==> config.mk <==
export PLATFORM = ihp-sg13g2
export DESIGN_NAME = muldiv_unit
export DESIGN_NICKNAME = d
export VERILOG_FILES = /design/src/rtl/muldiv_unit.sv
export SDC_FILE = /design/constraint.sdc
export NUM_CORES = 1
export LEC_CHECK = 0
export BUFFER_PORTS_ARGS = -buffer_cell sg13g2_buf_2
export CORE_MARGIN = 35
export CORE_UTILIZATION = 25
export CTS_BUF_LIST = sg13g2_buf_16
export CTS_CLUSTER_DIAMETER = 150
export CTS_CLUSTER_SIZE = 8
export DETAILED_ROUTE_END_ITERATION = 16
export PLACE_DENSITY = 0.4
export SYNTH_ARGS = -nofsm -noshare
export SYNTH_HDL_FRONTEND = slang
export SYNTH_SLANG_ARGS = --single-unit
==> constraint.sdc <==
create_clock -name clk -period 4.5 [get_ports clk]
set_clock_uncertainty 0.1 [all_clocks]
set_input_delay 0.45 -clock clk [delete_from_list [all_inputs] [get_ports clk]]
set_output_delay 0.45 -clock clk [all_outputs]
set_load 0.03 [all_outputs]
==> src/rtl/muldiv_unit.sv <==
// muldiv_unit: iterative HI/LO multiply/divide engine; mul/div commit WIDTH+1 edges after accept, others one edge later.
// start is sampled only while not busy (ignored otherwise); divider built only when MULDIV_DIV_EN is defined.
module muldiv_unit #(
  parameter int WIDTH = 32
) (
  input  logic             clk,
  input  logic             reset,
  input  logic             start,
  input  logic [2:0]       op,
  input  logic [WIDTH-1:0] a,
  input  logic [WIDTH-1:0] b,
  output logic             busy,
  output logic             done,
  output logic             divzero,
  output logic [WIDTH-1:0] hi,
  output logic [WIDTH-1:0] lo
);
  localparam int CW = $clog2(WIDTH) + 1;

  typedef enum logic [1:0] {
    S_IDLE   = 2'd0,
    S_RUN    = 2'd1,
    S_FINISH = 2'd2
  } state_t;

  state_t               state_q, state_d;
  logic [2*WIDTH-1:0]   p_q, p_d;
  logic [WIDTH-1:0]     opnd_q, opnd_d;
  logic [CW-1:0]        cnt_q, cnt_d;
  logic                 neg_q, neg_d;
  logic                 commit_q, commit_d;
  logic                 dz_q, dz_d;
  logic                 busy_q, busy_d;
  logic                 done_q, done_d;
  logic                 divzero_q, divzero_d;
  logic [WIDTH-1:0]     hi_q, hi_d;
  logic [WIDTH-1:0]     lo_q, lo_d;

  logic                 a_neg, b_neg;
  logic [WIDTH-1:0]     a_mag, b_mag;
  logic [WIDTH:0]       mul_sum;
  logic [2*WIDTH-1:0]   mul_step;
  logic [2*WIDTH-1:0]   prod_fix;

  // Signed ops are the odd codes (MULT/DIV); only magnitudes enter the iteration.
  assign a_neg = op[0] & a[WIDTH-1];
  assign b_neg = op[0] & b[WIDTH-1];
  assign a_mag = a_neg ? -a : a;
  assign b_mag = b_neg ? -b : b;

  // p_q = {partial product, remaining multiplier bits}; add then shift right.
  assign mul_sum  = {1'b0, p_q[2*WIDTH-1:WIDTH]} + (p_q[0] ? {1'b0, opnd_q} : {(WIDTH+1){1'b0}});
  assign mul_step = {mul_sum, p_q[WIDTH-1:1]};
  assign prod_fix = neg_q ? -p_q : p_q;

`ifdef MULDIV_DIV_EN
  logic                 is_div_q, is_div_d;
  logic                 rneg_q, rneg_d;
  logic [WIDTH:0]       div_r;
  logic [WIDTH:0]       div_diff;
  logic [2*WIDTH-1:0]   div_step;
  logic [WIDTH-1:0]     quot_fix, rem_fix;

  // p_q = {remainder, dividend bits not yet consumed / quotient bits}; shift left, trial subtract.
  assign div_r    = p_q[2*WIDTH-1:WIDTH-1];
  assign div_diff = div_r - {1'b0, opnd_q};
  assign div_step = div_diff[WIDTH] ? {div_r[WIDTH-1:0], p_q[WIDTH-2:0], 1'b0}
                                    : {div_diff[WIDTH-1:0], p_q[WIDTH-2:0], 1'b1};
  assign quot_fix = neg_q  ? -p_q[WIDTH-1:0] : p_q[WIDTH-1:0];
  assign rem_fix  = rneg_q ? -p_q[2*WIDTH-1:WIDTH] : p_q[2*WIDTH-1:WIDTH];
`endif

  always_comb begin
    state_d   = state_q;
    p_d       = p_q;
    opnd_d    = opnd_q;
    cnt_d     = cnt_q;
    neg_d     = neg_q;
    commit_d  = commit_q;
    dz_d      = dz_q;
    busy_d    = busy_q;
    done_d    = 1'b0;
    divzero_d = 1'b0;
    hi_d      = hi_q;
    lo_d      = lo_q;
`ifdef MULDIV_DIV_EN
    is_div_d  = is_div_q;
    rneg_d    = rneg_q;
`endif
    case (state_q)
      S_IDLE: begin
        if (start) begin
          state_d  = S_FINISH;
          commit_d = 1'b0;
          dz_d     = 1'b0;
          neg_d    = a_neg ^ b_neg;
          cnt_d    = CW'(WIDTH);
          case (op)
            3'b000, 3'b001: begin
              state_d  = S_RUN;
              busy_d   = 1'b1;
              commit_d = 1'b1;
              p_d      = {{WIDTH{1'b0}}, b_mag};
              opnd_d   = a_mag;
`ifdef MULDIV_DIV_EN
              is_div_d = 1'b0;
`endif
            end
`ifdef MULDIV_DIV_EN
            3'b010, 3'b011: begin
              if (b == '0) begin
                dz_d = 1'b1;
              end else begin
                state_d  = S_RUN;
                busy_d   = 1'b1;
                commit_d = 1'b1;
                p_d      = {{WIDTH{1'b0}}, a_mag};
                opnd_d   = b_mag;
                is_div_d = 1'b1;
                rneg_d   = a_neg;
              end
            end
`endif
            3'b100:  hi_d = a;
            3'b101:  lo_d = a;
            default: ;
          endcase
        end
      end
      S_RUN: begin
        cnt_d = cnt_q - CW'(1);
`ifdef MULDIV_DIV_EN
        p_d = is_div_q ? div_step : mul_step;
`else
        p_d = mul_step;
`endif
        if (cnt_q == CW'(1)) begin
          state_d = S_FINISH;
        end
      end
      S_FINISH: begin
        state_d   = S_IDLE;
        busy_d    = 1'b0;
        done_d    = 1'b1;
        divzero_d = dz_q;
        if (commit_q) begin
`ifdef MULDIV_DIV_EN
          if (is_div_q) begin
            hi_d = rem_fix;
            lo_d = quot_fix;
          end else begin
            hi_d = prod_fix[2*WIDTH-1:WIDTH];
            lo_d = prod_fix[WIDTH-1:0];
          end
`else
          hi_d = prod_fix[2*WIDTH-1:WIDTH];
          lo_d = prod_fix[WIDTH-1:0];
`endif
        end
      end
      default: state_d = S_IDLE;
    endcase
  end

  always_ff @(posedge clk or posedge reset) begin
    if (reset) begin
      state_q   <= S_IDLE;
      p_q       <= '0;
      opnd_q    <= '0;
      cnt_q     <= '0;
      neg_q     <= 1'b0;
      commit_q  <= 1'b0;
      dz_q      <= 1'b0;
      busy_q    <= 1'b0;
      done_q    <= 1'b0;
      divzero_q <= 1'b0;
      hi_q      <= '0;
      lo_q      <= '0;
`ifdef MULDIV_DIV_EN
      is_div_q  <= 1'b0;
      rneg_q    <= 1'b0;
`endif
    end else begin
      state_q   <= state_d;
      p_q       <= p_d;
      opnd_q    <= opnd_d;
      cnt_q     <= cnt_d;
      neg_q     <= neg_d;
      commit_q  <= commit_d;
      dz_q      <= dz_d;
      busy_q    <= busy_d;
      done_q    <= done_d;
      divzero_q <= divzero_d;
      hi_q      <= hi_d;
      lo_q      <= lo_d;
`ifdef MULDIV_DIV_EN
      is_div_q  <= is_div_d;
      rneg_q    <= rneg_d;
`endif
    end
  end

  assign busy    = busy_q;
  assign done    = done_q;
  assign divzero = divzero_q;
  assign hi      = hi_q;
  assign lo      = lo_q;

endmodule

Yosys cells after proc, flatten, opt, wreduce, memory -nomap -nowiden
Index checks and enable logic that the tools add are counted.
{"block": "classes", "eq_ne": 12, "mux": 26, "n_reduce_logical": 13, "n_bitwise": 3, "n_addsub": 5}
{"op": "$mux 32", "count": 9}
{"op": "$mux 64", "count": 3}
{"op": "$pmux 32 s2", "count": 2}
{"op": "$pmux 64 s2", "count": 1}
{"op": "$neg 32->32", "count": 2}
{"op": "$neg 64->64", "count": 1}
{"op": "$add 32x32->33", "count": 1}
{"op": "$pmux 6 s2", "count": 1}
{"op": "$reduce_and 3->1", "count": 3}
{"op": "$reduce_and 4->1", "count": 2}
{"op": "$eq 3x3->1 const B", "count": 2}
{"op": "$eq 6x1->1 const B", "count": 1}
{"op": "$mux 2", "count": 3}
{"op": "$mux 6", "count": 1}
{"op": "$ne 2x1->1 const B", "count": 3}
{"op": "$ne 2x2->1 const B", "count": 3}
{"op": "$reduce_and 2->1", "count": 3}
{"op": "$sub 6x1->6 const B", "count": 1}
{"op": "$mux 1", "count": 4}
{"op": "$pmux 2 s2", "count": 1}
{"op": "$reduce_bool 2->1", "count": 2}
{"op": "$eq 3x1->1 const B", "count": 1}
{"op": "$logic_not 3->1", "count": 1}
{"op": "$and 1x1->1", "count": 2}
{"op": "other kinds (6)", "count": 6}
{"block": "totals", "word_cells": 69, "input_bits": 70, "register_bits": 172, "output_inout_bits": 67}

Longest topological paths before layout
Gate-level depths: netlist (run 1).
{"block": "logic_depth", "ltp_word": 5, "mapped_depth": 16, "ltp_nobuf": 11}

Worst setup path after synthesis (run 1)
No wires, ideal clock.
{"block": "synth_timing", "path_type": "input to register", "start": "input port b[1]", "end": "register p_q[30]", "setup_slack_ps": 2072, "required_ps": 4272, "t_arrival_ps": 2199, "n_path_buf": 4, "stages": 15, "cell_sequence": "buf_2 -> nor4_1 -> and4_1 -> buf_1 -> and4_1 -> buf_2 -> and4_1 -> nor2b_1 -> buf_4 -> nand3b_1 -> nor3_1 -> nand2b_1 -> nor2_1 -> a221oi_1 -> o21ai_1"}
{"block": "synth_between", "elab_chain_len": 5}
{"item": "start, declared", "line": "11", "rtl": "input logic [WIDTH-1:0] b,"}
{"item": "$neg 32->32", "line": "49", "rtl": "assign b_mag = b_neg ? -b : b;"}
{"item": "$mux 32", "line": "49"}
{"item": "$mux 64", "line": "98", "rtl": "case (op)"}
{"item": "$mux 64", "line": "92", "rtl": "if (start) begin"}
{"item": "$pmux 64 s2", "line": "90", "rtl": "case (state_q)"}
{"item": "end signal, assigned", "line": "185", "rtl": "p_q <= p_d;"}
{"item": "end, declared", "line": "27", "rtl": "logic [2*WIDTH-1:0] p_q, p_d;"}
No other way between the ends. The select of a mux whose other input is x is not followed.
A chain may end at the register's enable or synchronous reset.

Worst setup path after layout (run 1)
{"block": "layout_timing", "start": "register p_q[0]", "end": "register p_q[63]"}
{"block": "layout_between", "elab_chain_len": 3}
{"item": "$mux 32", "line": "52", "rtl": "assign mul_sum = {1'b0, p_q[2*WIDTH-1:WIDTH]} + (p_q[0] ? {1'b0, opnd_q} : {(WIDTH+1){1'b0}});"}
{"item": "$add 32x32->33", "line": "52"}
{"item": "$pmux 64 s2", "line": "90"}
No other way between the ends.

==> results of run 1 <==
-- per-stage QoR --
stage                     setup slack [ns]  cell area (sq um)  std cells
after CTS                             1.45              26000       1859
after floorplan                      0.819              23200       1743
after global placement                1.50              23700       1798
after detailed placement              1.44              23700       1798
final                                 1.49              26000       1859
after global routing                  1.12              26000       1859
-- layout make-up --
type / instances / share of cell area [%]
repair buffers: 290 / 9.03
multi-input cells: 1273 / 48.5
clock buffers: 49 / 8.54
clock inverters: 12 / 0.251
tie cells: 1 / 0.0279
inverters: 62 / 1.30
flip-flops and latches: 172 / 32.4
-- power breakdown --
part	switching (W)	internal [W]	total, W
combinational	0.00218	0.00132	0.00350
clock	0.000633	0.00158	0.00222
sequential	0.000505	0.00308	0.00358
-- registers in the layout (all words and copies together) (netlist names) --
register,count
neg_q,1
p_q,64
opnd_q,32
cnt_q,6
lo,32
state_q,2
commit_q,1
busy,1
hi,32
done,1
-- layer usage --
metal   up-vias  GRT usage [%]  routed length, um
Metal5        -              0                  0
Metal4        0              0                358
Metal3       87           11.4              34200
Metal2     5388           11.9              29600
Metal1     6101              -                  -
-- how the worst min path moves through the flow --
stage / to / startpoint / slack [ns]
after floorplan: opnd_q[30]$_DFFE_PP0P_ / opnd_q[30]$_DFFE_PP0P_ / 0.16
after global placement: lo[12]$_DFFE_PP0P_ / lo[12]$_DFFE_PP0P_ / 0.17
after detailed placement: lo[0]$_DFFE_PP0P_ / lo[0]$_DFFE_PP0P_ / 0.18
after CTS: lo[14]$_DFFE_PP0P_ / lo[14]$_DFFE_PP0P_ / 0.18
after global routing: lo[11]$_DFFE_PP0P_ / lo[11]$_DFFE_PP0P_ / 0.20
final: lo[14]$_DFFE_PP0P_ / lo[14]$_DFFE_PP0P_ / 0.18
-- kinds of logic (layout without fill, tap and decap cells) --
| group | count (synthesis) | in the layout | synth area share (%) |
|---|---|---|---|
| flops | 172 | 172 | 36.3 |
| simple gates | 629 | 629 | 22.7 |
| buf+inv | 297 | 413 | 9.28 |
| other cells | 1 | 1 | 0.0313 |
| xor+xnor | 185 | 185 | 11.6 |
| compound gates | 432 | 432 | 18.0 |
| mux | 27 | 27 | 2.11 |
-- cell usage after synthesis, drive strengths merged (34+ instances only) --
cell type and n:
xor2 68, buf 235, inv 62, o21ai 237, a21oi 121, xnor2 117, nor2 155, nor3 41
a22oi 34, nand3 38, nand2 220, dfrbpq 172
-- critical path: cells and delay by family (launching register included) --
family	cells	cell delay (ns)
AOI/OAI and AO/OA	3	0.57
xor gates and xnor gates	1	0.13
buffers and inverters	7	1.06
DFF	1	0.29
and+or+nand+nor	5	0.70
==> impl_metrics.json, run 1 <==
{
  "status": "finished, violations left",
  "violations": "fanout limit",
  "yosysTopAreaCell": "dfrbpq_1",
  "syn_inst": 1743,
  "grt_max_degree": 17,
  "register_area_sq_um": 8430,
  "tritoncts": "done",
  "min_period_ns": 3.01,
  "seq_area_frac_synth_pct": 36.3,
  "final_cell_mix": "o21ai_1 (237), nand2_1 (220), dfrbpq_1 (172)",
  "rrSetupSlack_ns": 1.49,
  "clkSlewWorstSetupHoldPaths_ns": 0.02,
  "period_share_pct": 67.0,
  "h-tree-depth": 5,
  "synth_top_area_share_pct": 36.3,
  "nWellTaps": 0,
  "crit_end": "p_q[63]$_DFFE_PP0P_",
  "fillers": 6292,
  "grt_overflow": 0,
  "tightest_slew_ns": 0.679,
  "grt_pass1_wl_um": 93500,
  "yosysWarnings": 1,
  "slowest_delay_ns": 0.29,
  "cts_buffers": 49,
  "setup_viol": 0,
  "hp-class": "reg -> reg",
  "drv_fanout": 1,
  "cp-end-kind": "flop",
  "synth_ff_type": "dfrbpq_1",
  "cpMaxStageDelayCell": "dfrbpq_1",
  "layout-drive-gt1-share_pct": 10.2,
  "syn_area_per_cell_sq_um": 13.3,
  "peakVddDrop_mv": 8.17,
  "cts_hold_buf": 0,
  "area_delta_synth_final_pct": 12.2,
  "r2r-start": "p_q[0]$_DFFE_PP0P_",
  "worstSetupStartpointType": "flop",
  "worstSkewPairLatency_ns": 0.30,
  "wl_per_cell_um": 34.5,
  "die_h_um": 375,
  "timing.hold.ws_ns": 0.183,
  "critPathKind": "reg -> reg",
  "num_io_pins": 137,
  "antenna_cells": 0,
  "post-dp-hpwl_um": 52800,
  "netlist_area_sq_um": 23200,
  "min_delay_path_depth": 2,
  "utilization_pct": 28.6,
  "gp_congestion": 0.519,
  "power_leakage_nw": 4160,
  "reg2reg_to": "p_q[63]$_DFFE_PP0P_",
  "cpMostUsedCell": "buf_1",
  "syn-num-nets": 1813,
  "max_clock_freq_mhz": 332,
  "clk_path_buf_depth": 3,
  "total_power_w": 0.00930,
  "fp.dieArea_sq_um": 140000,
  "yosys-top-cells-area": "dfrbpq_1 (36%), o21ai_1 (9.3%), xnor2_1 (7.3%), nand2_1 (6.9%), buf_1 (6.7%)",
  "layout_commonest_cell": "o21ai_1",
  "ant_nets": 0,
  "wl_um": 64200,
  "rows": 79,
  "drtIter0Drc": 446,
  "core_sq_um": 90900,
  "cts_sinks": 172,
  "grt_pass1_vias": 12300,
  "maxCapViolCount": 0,
  "finalHoldViolCount": 0,
  "track_usage_pct": 5.85,
  "worstRegToRegCells": 16,
  "drc": 0,
  "start_util_pct": 25.5,
  "antenna_found_initial": 0,
  "relSlewSlack_pct": 72.9,
  "vias": 11600,
  "synth.distinct_cells": 32,
  "critPathLaunch": "p_q[0]$_DFFE_PP0P_",
  "io_buffers": 135,
  "nets": 1919,
  "synth-seq-cells": 172,
  "crit_fanout": 8,
  "worstPathRequired_ns": 4.56,
  "cts-resized-gates": 0,
  "drtPass1Iterations": 4,
  "powerDensity_nw_per_um2": 357,
  "viasPerCell": 6.23,
  "die_w_um": 375,
  "cp_cell_sequence": "buf_1 > buf_1 > buf_2 > buf_1 > buf_1 > buf_1 > nand2_1 > xor2_1 > nor2_1 > inv_1 > nor3_1 > nand4_1 > a21oi_1 > a21oi_1 > or2_1 > a221oi_1",
  "multi_input_area_sq_um": 12600,
  "rsz0062_at_grt": "no",
  "cts-root-buf": "buf_16",
  "postCtsSetupBuffers": 0,
  "maxSlewViolCount": 0,
  "cp_data_arrival_time_ns": 3.07,
  "fin_setup_tns_ns": 0
}
Power figures use the tool's default switching activity.
==> run 2: changes to the inputs <==
--- a/config.mk
+++ b/config.mk
@@ -5,6 +5,7 @@
 export SDC_FILE = /design/constraint.sdc
 export NUM_CORES = 1
 export LEC_CHECK = 0
+export ABC_AREA = 1
 export BUFFER_PORTS_ARGS = -buffer_cell sg13g2_buf_2
 export CORE_MARGIN = 35
 export CORE_UTILIZATION = 25
==> constraint.sdc (replaced) <==
create_clock -name clk -period 2.8 [get_ports clk]
set_clock_uncertainty 0.1 [all_clocks]
set_input_delay 0.28 -clock clk [delete_from_list [all_inputs] [get_ports clk]]
set_output_delay 0.28 -clock clk [all_outputs]
set_load 0.03 [all_outputs]
==> run 2 against run 1 <==
The flow finishes with violations (fanout limit, setup timing); critical path type unchanged; die area fell by 8.1%; fmax fell by 7.9%; cell count rose by 13%; critical path depth rose by 9; largest cell class unchanged; synthesized cell count fell by 6.0%; cell area rose by 2.9%; global-route usage rose by 0.26 points; setup slack got worse by 2.0 ns; sequential power rose by 55%; wire length fell by 5.6%; hold slack got worse by 0.050 ns; core utilization rose by 4.0 points.
==> impl_metrics.json, run 2 <==
{
  "grt_pass1_wl_um": 88600,
  "powerDensity_nw_per_um2": 557,
  "grt_pass1_vias": 12600,
  "yosys-top-cells-area": "dfrbpq_1 (40%), a21oi_1 (9.6%), o21ai_1 (8.5%), nand2_1 (7.0%), inv_1 (5.8%)",
  "syn_inst": 1639,
  "die_w_um": 359,
  "finalHoldViolCount": 0,
  "layout_commonest_cell": "buf_1",
  "rsz0062_at_grt": "yes",
  "viasPerCell": 5.74,
  "grt_max_degree": 17,
  "final_cell_mix": "buf_1 (320), inv_1 (228), a21oi_1 (211)",
  "tritoncts": "done",
  "grt_overflow": 0,
  "syn-num-nets": 1709,
  "layout-drive-gt1-share_pct": 13.5,
  "max_clock_freq_mhz": 306,
  "gp_congestion": 0.528,
  "ant_nets": 0,
  "maxSlewViolCount": 0,
  "yosysTopAreaCell": "dfrbpq_1",
  "status": "finished, violations left",
  "netlist_area_sq_um": 20900,
  "cts_buffers": 49,
  "yosys-top-cells-count": "inv_1 (224), a21oi_1 (221), nand2_1 (202), o21ai_1 (195), dfrbpq_1 (172)",
  "synth-seq-cells": 172,
  "nWellTaps": 0,
  "crit_fanout": 4,
  "maxCapViolCount": 0,
  "synth_ff_type": "dfrbpq_1",
  "worstSetupStartpointType": "flop",
  "nets": 2154,
  "critPathKind": "reg -> reg",
  "tightest_slew_ns": 0.388,
  "cp_data_arrival_time_ns": 3.35,
  "synth.distinct_cells": 32,
  "cp-end-kind": "flop",
  "num_io_pins": 137,
  "worstSkewPairLatency_ns": 0.30,
  "relSlewSlack_pct": 84.5,
  "seq_area_frac_synth_pct": 40.3,
  "stdcell_count": 2094,
  "worstPathRequired_ns": 2.88,
  "violations": "fanout limit, setup timing",
  "largest_reg_flops": 64,
  "start_util_pct": 25.5,
  "area_delta_synth_final_pct": 28.2,
  "period_share_pct": 117,
  "core_sq_um": 81900,
  "largest_register": "p_q",
  "drtIter0Drc": 389,
  "hp-class": "in -> reg",
  "antenna_found_initial": 0,
  "power_leakage_nw": 3570,
  "die_h_um": 359,
  "setup_viol": 32,
  "peakVddDrop_mv": 7.89,
  "drtPass1Iterations": 4,
  "cts-root-buf": "buf_16",
  "post-dp-hpwl_um": 49700,
  "wl_um": 60600,
  "min_period_ns": 3.27,
  "drc": 0,
  "fillers": 5539,
  "clkSlewWorstSetupHoldPaths_ns": 0.02,
  "io_buffers": 135,
  "fp.dieArea_sq_um": 129000,
  "synth_top_area_share_pct": 40.3,
  "syn_area_per_cell_sq_um": 12.8,
  "antenna_cells": 0,
  "drv_fanout": 1,
  "placed_cells": 1988,
  "clk_path_buf_depth": 3,
  "h-tree-depth": 5,
  "layout_setup_ws_ns": -0.471,
  "cts_sinks": 172,
  "total_power_w": 0.0149,
  "dpl_worst_slack_ns": -0.596,
  "rows": 75,
  "vias": 12000,
  "wl_per_cell_um": 28.9,
  "yosysMostFrequentCell": "inv_1",
  "track_usage_pct": 6.11,
  "yosysWarnings": 1
}
run 2: changes by cell type in the layout (fill, tap and decap cells not counted), sizes merged, moves of 30 or more:
cell   previous run  this run
a21oi           121       222
o21ai           237       195
and2             32         2
inv              74       236
xor2             68        16
nand3            38       117
xnor2           117        26
buf             339       534
run 2: kinds of logic after synthesis:
family	Yosys count	synth area share, %
flops	172	40.3
xor+xnor	42	2.92
other cells	1	0.0347
compound gates	489	22.0
buf+inv	315	9.44
simple gates	620	25.3
run 2: per-stage QoR:
stage,TNS (ns),instance area (sq um),util (%),hold slack (ns)
floorplan,-4.92,21000,-,0.168
global placement,-10.93,23700,28.9,0.185
detailed placement,-12.50,23700,28.9,0.185
CTS,-8.60,26300,32.1,0.0818
global route,-22.77,26800,32.7,0.0872
finish,-7.57,26800,32.7,0.133
run 2: final timing paths:
check / startpoint / to / slack, ns / cells after the start
worst max-delay path: p_q[0]$_DFFE_PP0P_ / hi[28]$_DFFE_PP0P_ / -0.47 / 25
worst min-delay path: b[7] / p_q[7]$_DFFE_PP0P_ / 0.13 / 4
worst max register to register: p_q[0]$_DFFE_PP0P_ / hi[28]$_DFFE_PP0P_ / -0.47 / 25
worst min register to register: hi[17]$_DFFE_PP0P_ / hi[17]$_DFFE_PP0P_ / 0.19 / 2
max in group asynchronous: reset / lo[5]$_DFFE_PP0P_ / 1.56 / 5
min in group asynchronous: reset / cnt_q[4]$_DFFE_PP0P_ / 0.19 / 2
run 2: critical path: stages (launching register included):
cell and delay, ns:
dfrbpq_2 0.18, nor2_2 0.07, nand4_1 0.14, nor3_2 0.15
nand4_1 0.11, buf_2 0.11, nor3_2 0.10, nand4_1 0.10
buf_2 0.11, nor3_2 0.08, nand4_1 0.11, buf_2 0.11
nor3_2 0.10, nand4_1 0.17, buf_2 0.13, nor3_2 0.11
buf_8 0.11, nand4_1 0.14, nand2_2 0.06, nand4_1 0.21
buf_4 0.15, nor3_2 0.16, buf_1 0.12, nand3_1 0.07
nand3_1 0.09, a21oi_2 0.06
run 2: final cells by class:
class | instances | area, sq um | area share, %
Multi-Input combinational cell | 1151 | 10700 | 39.8
Sequential cell | 172 | 8430 | 31.5
Timing Repair Buffer | 485 | 4120 | 15.4
Clock buffer | 49 | 2220 | 8.30
Inverter | 224 | 1270 | 4.73
Clock inverter | 12 | 65.3 | 0.244
Tie cell | 1 | 7.26 | 0.0271
run 2: layer usage:
metal | wire length [um] | part of all wire (%) | vias up | global-route usage (%)
Metal1 | - | - | 6514 | -
Metal3 | 33200 | 55 | 106 | 12.3
Metal5 | 0 | 0 | - | 0
Metal2 | 26600 | 44 | 5399 | 11.8
Metal4 | 787 | 1.3 | 0 | 0.118
run 2: timing repair:
action | 4_1_cts | 5_1_grt
hold buffers | 0 | 0
pin swaps | 7 | 29
resized for setup | 19 | 62
endpoints found under the setup margin | 38 | 58
setup buffers | 30 | 21
run 2: where the power goes:
group          internal [W]  total [W]  switching, W
Combinational       0.00205    0.00581       0.00376
Clock               0.00255    0.00355      0.000998
Sequential          0.00498    0.00555      0.000579
Total               0.00957     0.0149       0.00534
==> run 3: changes to the inputs <==
--- a/config.mk
+++ b/config.mk
@@ -5,7 +5,6 @@
 export SDC_FILE = /design/constraint.sdc
 export NUM_CORES = 1
 export LEC_CHECK = 0
-export ABC_AREA = 1
 export BUFFER_PORTS_ARGS = -buffer_cell sg13g2_buf_2
 export CORE_MARGIN = 35
 export CORE_UTILIZATION = 25
==> constraint.sdc (replaced) <==
create_clock -name clk -period 4.1 [get_ports clk]
set_clock_uncertainty 0.1 [all_clocks]
set_input_delay 0.41 -clock clk [delete_from_list [all_inputs] [get_ports clk]]
set_output_delay 0.41 -clock clk [all_outputs]
set_load 0.03 [all_outputs]
==> run 3 against run 2 <==
The run ends with fanout limit unresolved; combinational power down 34%; wire length up 6.7%; sequential power down 29%; first-iteration DRC count up 30%; cell count down 11%; critical path type unchanged; largest power group is now sequential cells; highest routed layer is now Metal5.
==> impl_metrics.json, run 3 (synthesis gave the netlist of run 1 again) <==
{
  "largest_register": "p_q",
  "critPathKind": "reg -> reg",
  "num_io_pins": 137,
  "gp_congestion": 0.518,
  "grt_max_degree": 17,
  "cts_sinks": 172,
  "nets": 1920,
  "area_delta_synth_final_pct": 12.2,
  "nWellTaps": 0,
  "peakVddDrop_mv": 6.05,
  "fin_setup_tns_ns": 0,
  "cts-resized-gates": 0,
  "grt_pass1_vias": 12400,
  "final_cell_mix": "o21ai_1 (237), nand2_1 (220), dfrbpq_1 (172)",
  "grt_pass1_wl_um": 94700,
  "drv_fanout": 1,
  "max_clock_freq_mhz": 341,
  "cp_data_arrival_time_ns": 3.01,
  "layout_setup_ws_ns": 1.17,
  "drtPass1Iterations": 4,
  "hp-class": "reg -> reg",
  "h-tree-depth": 5,
  "drtIter0Drc": 505,
  "maxSlewViolCount": 0,
  "cts_buffers": 49,
  "tritoncts": "done",
  "io_buffers": 135,
  "period_share_pct": 71.4,
  "worstSetupStartpointType": "flop",
  "postCtsSetupBuffers": 0,
  "antenna_found_initial": 0,
  "relSlewSlack_pct": 67.6,
  "power_leakage_nw": 4160,
  "fp.dieArea_sq_um": 140000,
  "min_period_ns": 2.93,
  "powerDensity_nw_per_um2": 392,
  "timing.hold.ws_ns": 0.180,
  "layout_commonest_cell": "o21ai_1",
  "viasPerCell": 6.22,
  "vias": 11600,
  "antenna_cells": 0,
  "layout-drive-gt1-share_pct": 10.2,
  "clkSlewWorstSetupHoldPaths_ns": 0.02,
  "fillers": 6290,
  "die_h_um": 375,
  "crit_fanout": 8,
  "finalHoldViolCount": 0,
  "core_sq_um": 90900,
  "cp-end-kind": "flop",
  "wl_per_cell_um": 34.8,
  "wl_um": 64700,
  "worstPathRequired_ns": 4.18,
  "cts-root-buf": "buf_16",
  "dpl_worst_slack_ns": 1.15,
  "clk_path_buf_depth": 3,
  "largest_reg_flops": 64,
  "track_usage_pct": 5.92,
  "rsz0062_at_grt": "no",
  "violations": "fanout limit",
  "cts_hold_buf": 0,
  "total_power_w": 0.0102,
  "start_util_pct": 25.5,
  "tightest_slew_ns": 0.812,
  "worstSkewPairLatency_ns": 0.31,
  "utilization_pct": 28.7,
  "maxCapViolCount": 0,
  "ant_nets": 0,
  "grt_overflow": 0,
  "drc": 0,
  "rows": 79,
  "setup_viol": 0,
  "post-dp-hpwl_um": 53100,
  "die_w_um": 375,
  "status": "finished, violations left"
}
-- run 3: worst max-delay path, cell delays in order (launching register included) --
cell and delay, ns:
dfrbpq_1 0.26, nor4_2 0.21, nand4_1 0.24, nor4_2 0.21, nand4_1 0.37, or4_1 0.45
nor4_2 0.23, nand4_1 0.23, or2_1 0.18, o21ai_1 0.12, xor2_1 0.14, o21ai_1 0.08
-- run 3: where the power goes --
group / total (W) / switching [W] / internal, W
Clock: 0.00245 / 0.000702 / 0.00174
Sequential: 0.00393 / 0.000556 / 0.00338
Combinational: 0.00384 / 0.00240 / 0.00145
-- run 3: path summary, 6_finish.rpt --
path,from,to,slack [ns],cells past startpoint
max,p_q[0]$_DFFE_PP0P_,hi[30]$_DFFE_PP0P_,1.17,11
min,lo[18]$_DFFE_PP0P_,lo[18]$_DFFE_PP0P_,0.18,2
max reg2reg,p_q[0]$_DFFE_PP0P_,hi[30]$_DFFE_PP0P_,1.17,11
min reg2reg,lo[18]$_DFFE_PP0P_,lo[18]$_DFFE_PP0P_,0.18,2
max in group asynchronous,reset,p_q[55]$_DFFE_PP0P_,2.48,6
min in group asynchronous,reset,p_q[26]$_DFFE_PP0P_,0.41,2
-- run 3: area by class of cell --
cell class	count	area [sq um]	area share (%)
inverters	62	339	1.30
multi-input cells	1273	12600	48.5
tie cells	1	7.26	0.0279
repair buffers	291	2360	9.06
flip-flops and latches	172	8430	32.4
clock inverters	12	65.3	0.251
clock buffers	49	2220	8.53
-- run 3: per-layer routing --
layer | wire length (um) | vias up | track usage [%]
Metal1 | - | 6099 | -
Metal2 | 29500 | 5346 | 12.2
Metal3 | 34500 | 122 | 11.5
Metal4 | 666 | 2 | 0
Metal5 | 13 | - | 0
-- run 3: per-stage QoR --
| step | cell area, sq um | cells |
|---|---|---|
| 2_1_floorplan | 23200 | 1743 |
| 3_3_place_gp | 23800 | 1799 |
| 3_5_place_dp | 23800 | 1799 |
| 4_1_cts | 26000 | 1860 |
| 5_1_grt | 26000 | 1860 |
| 6_report | 26000 | 1860 |
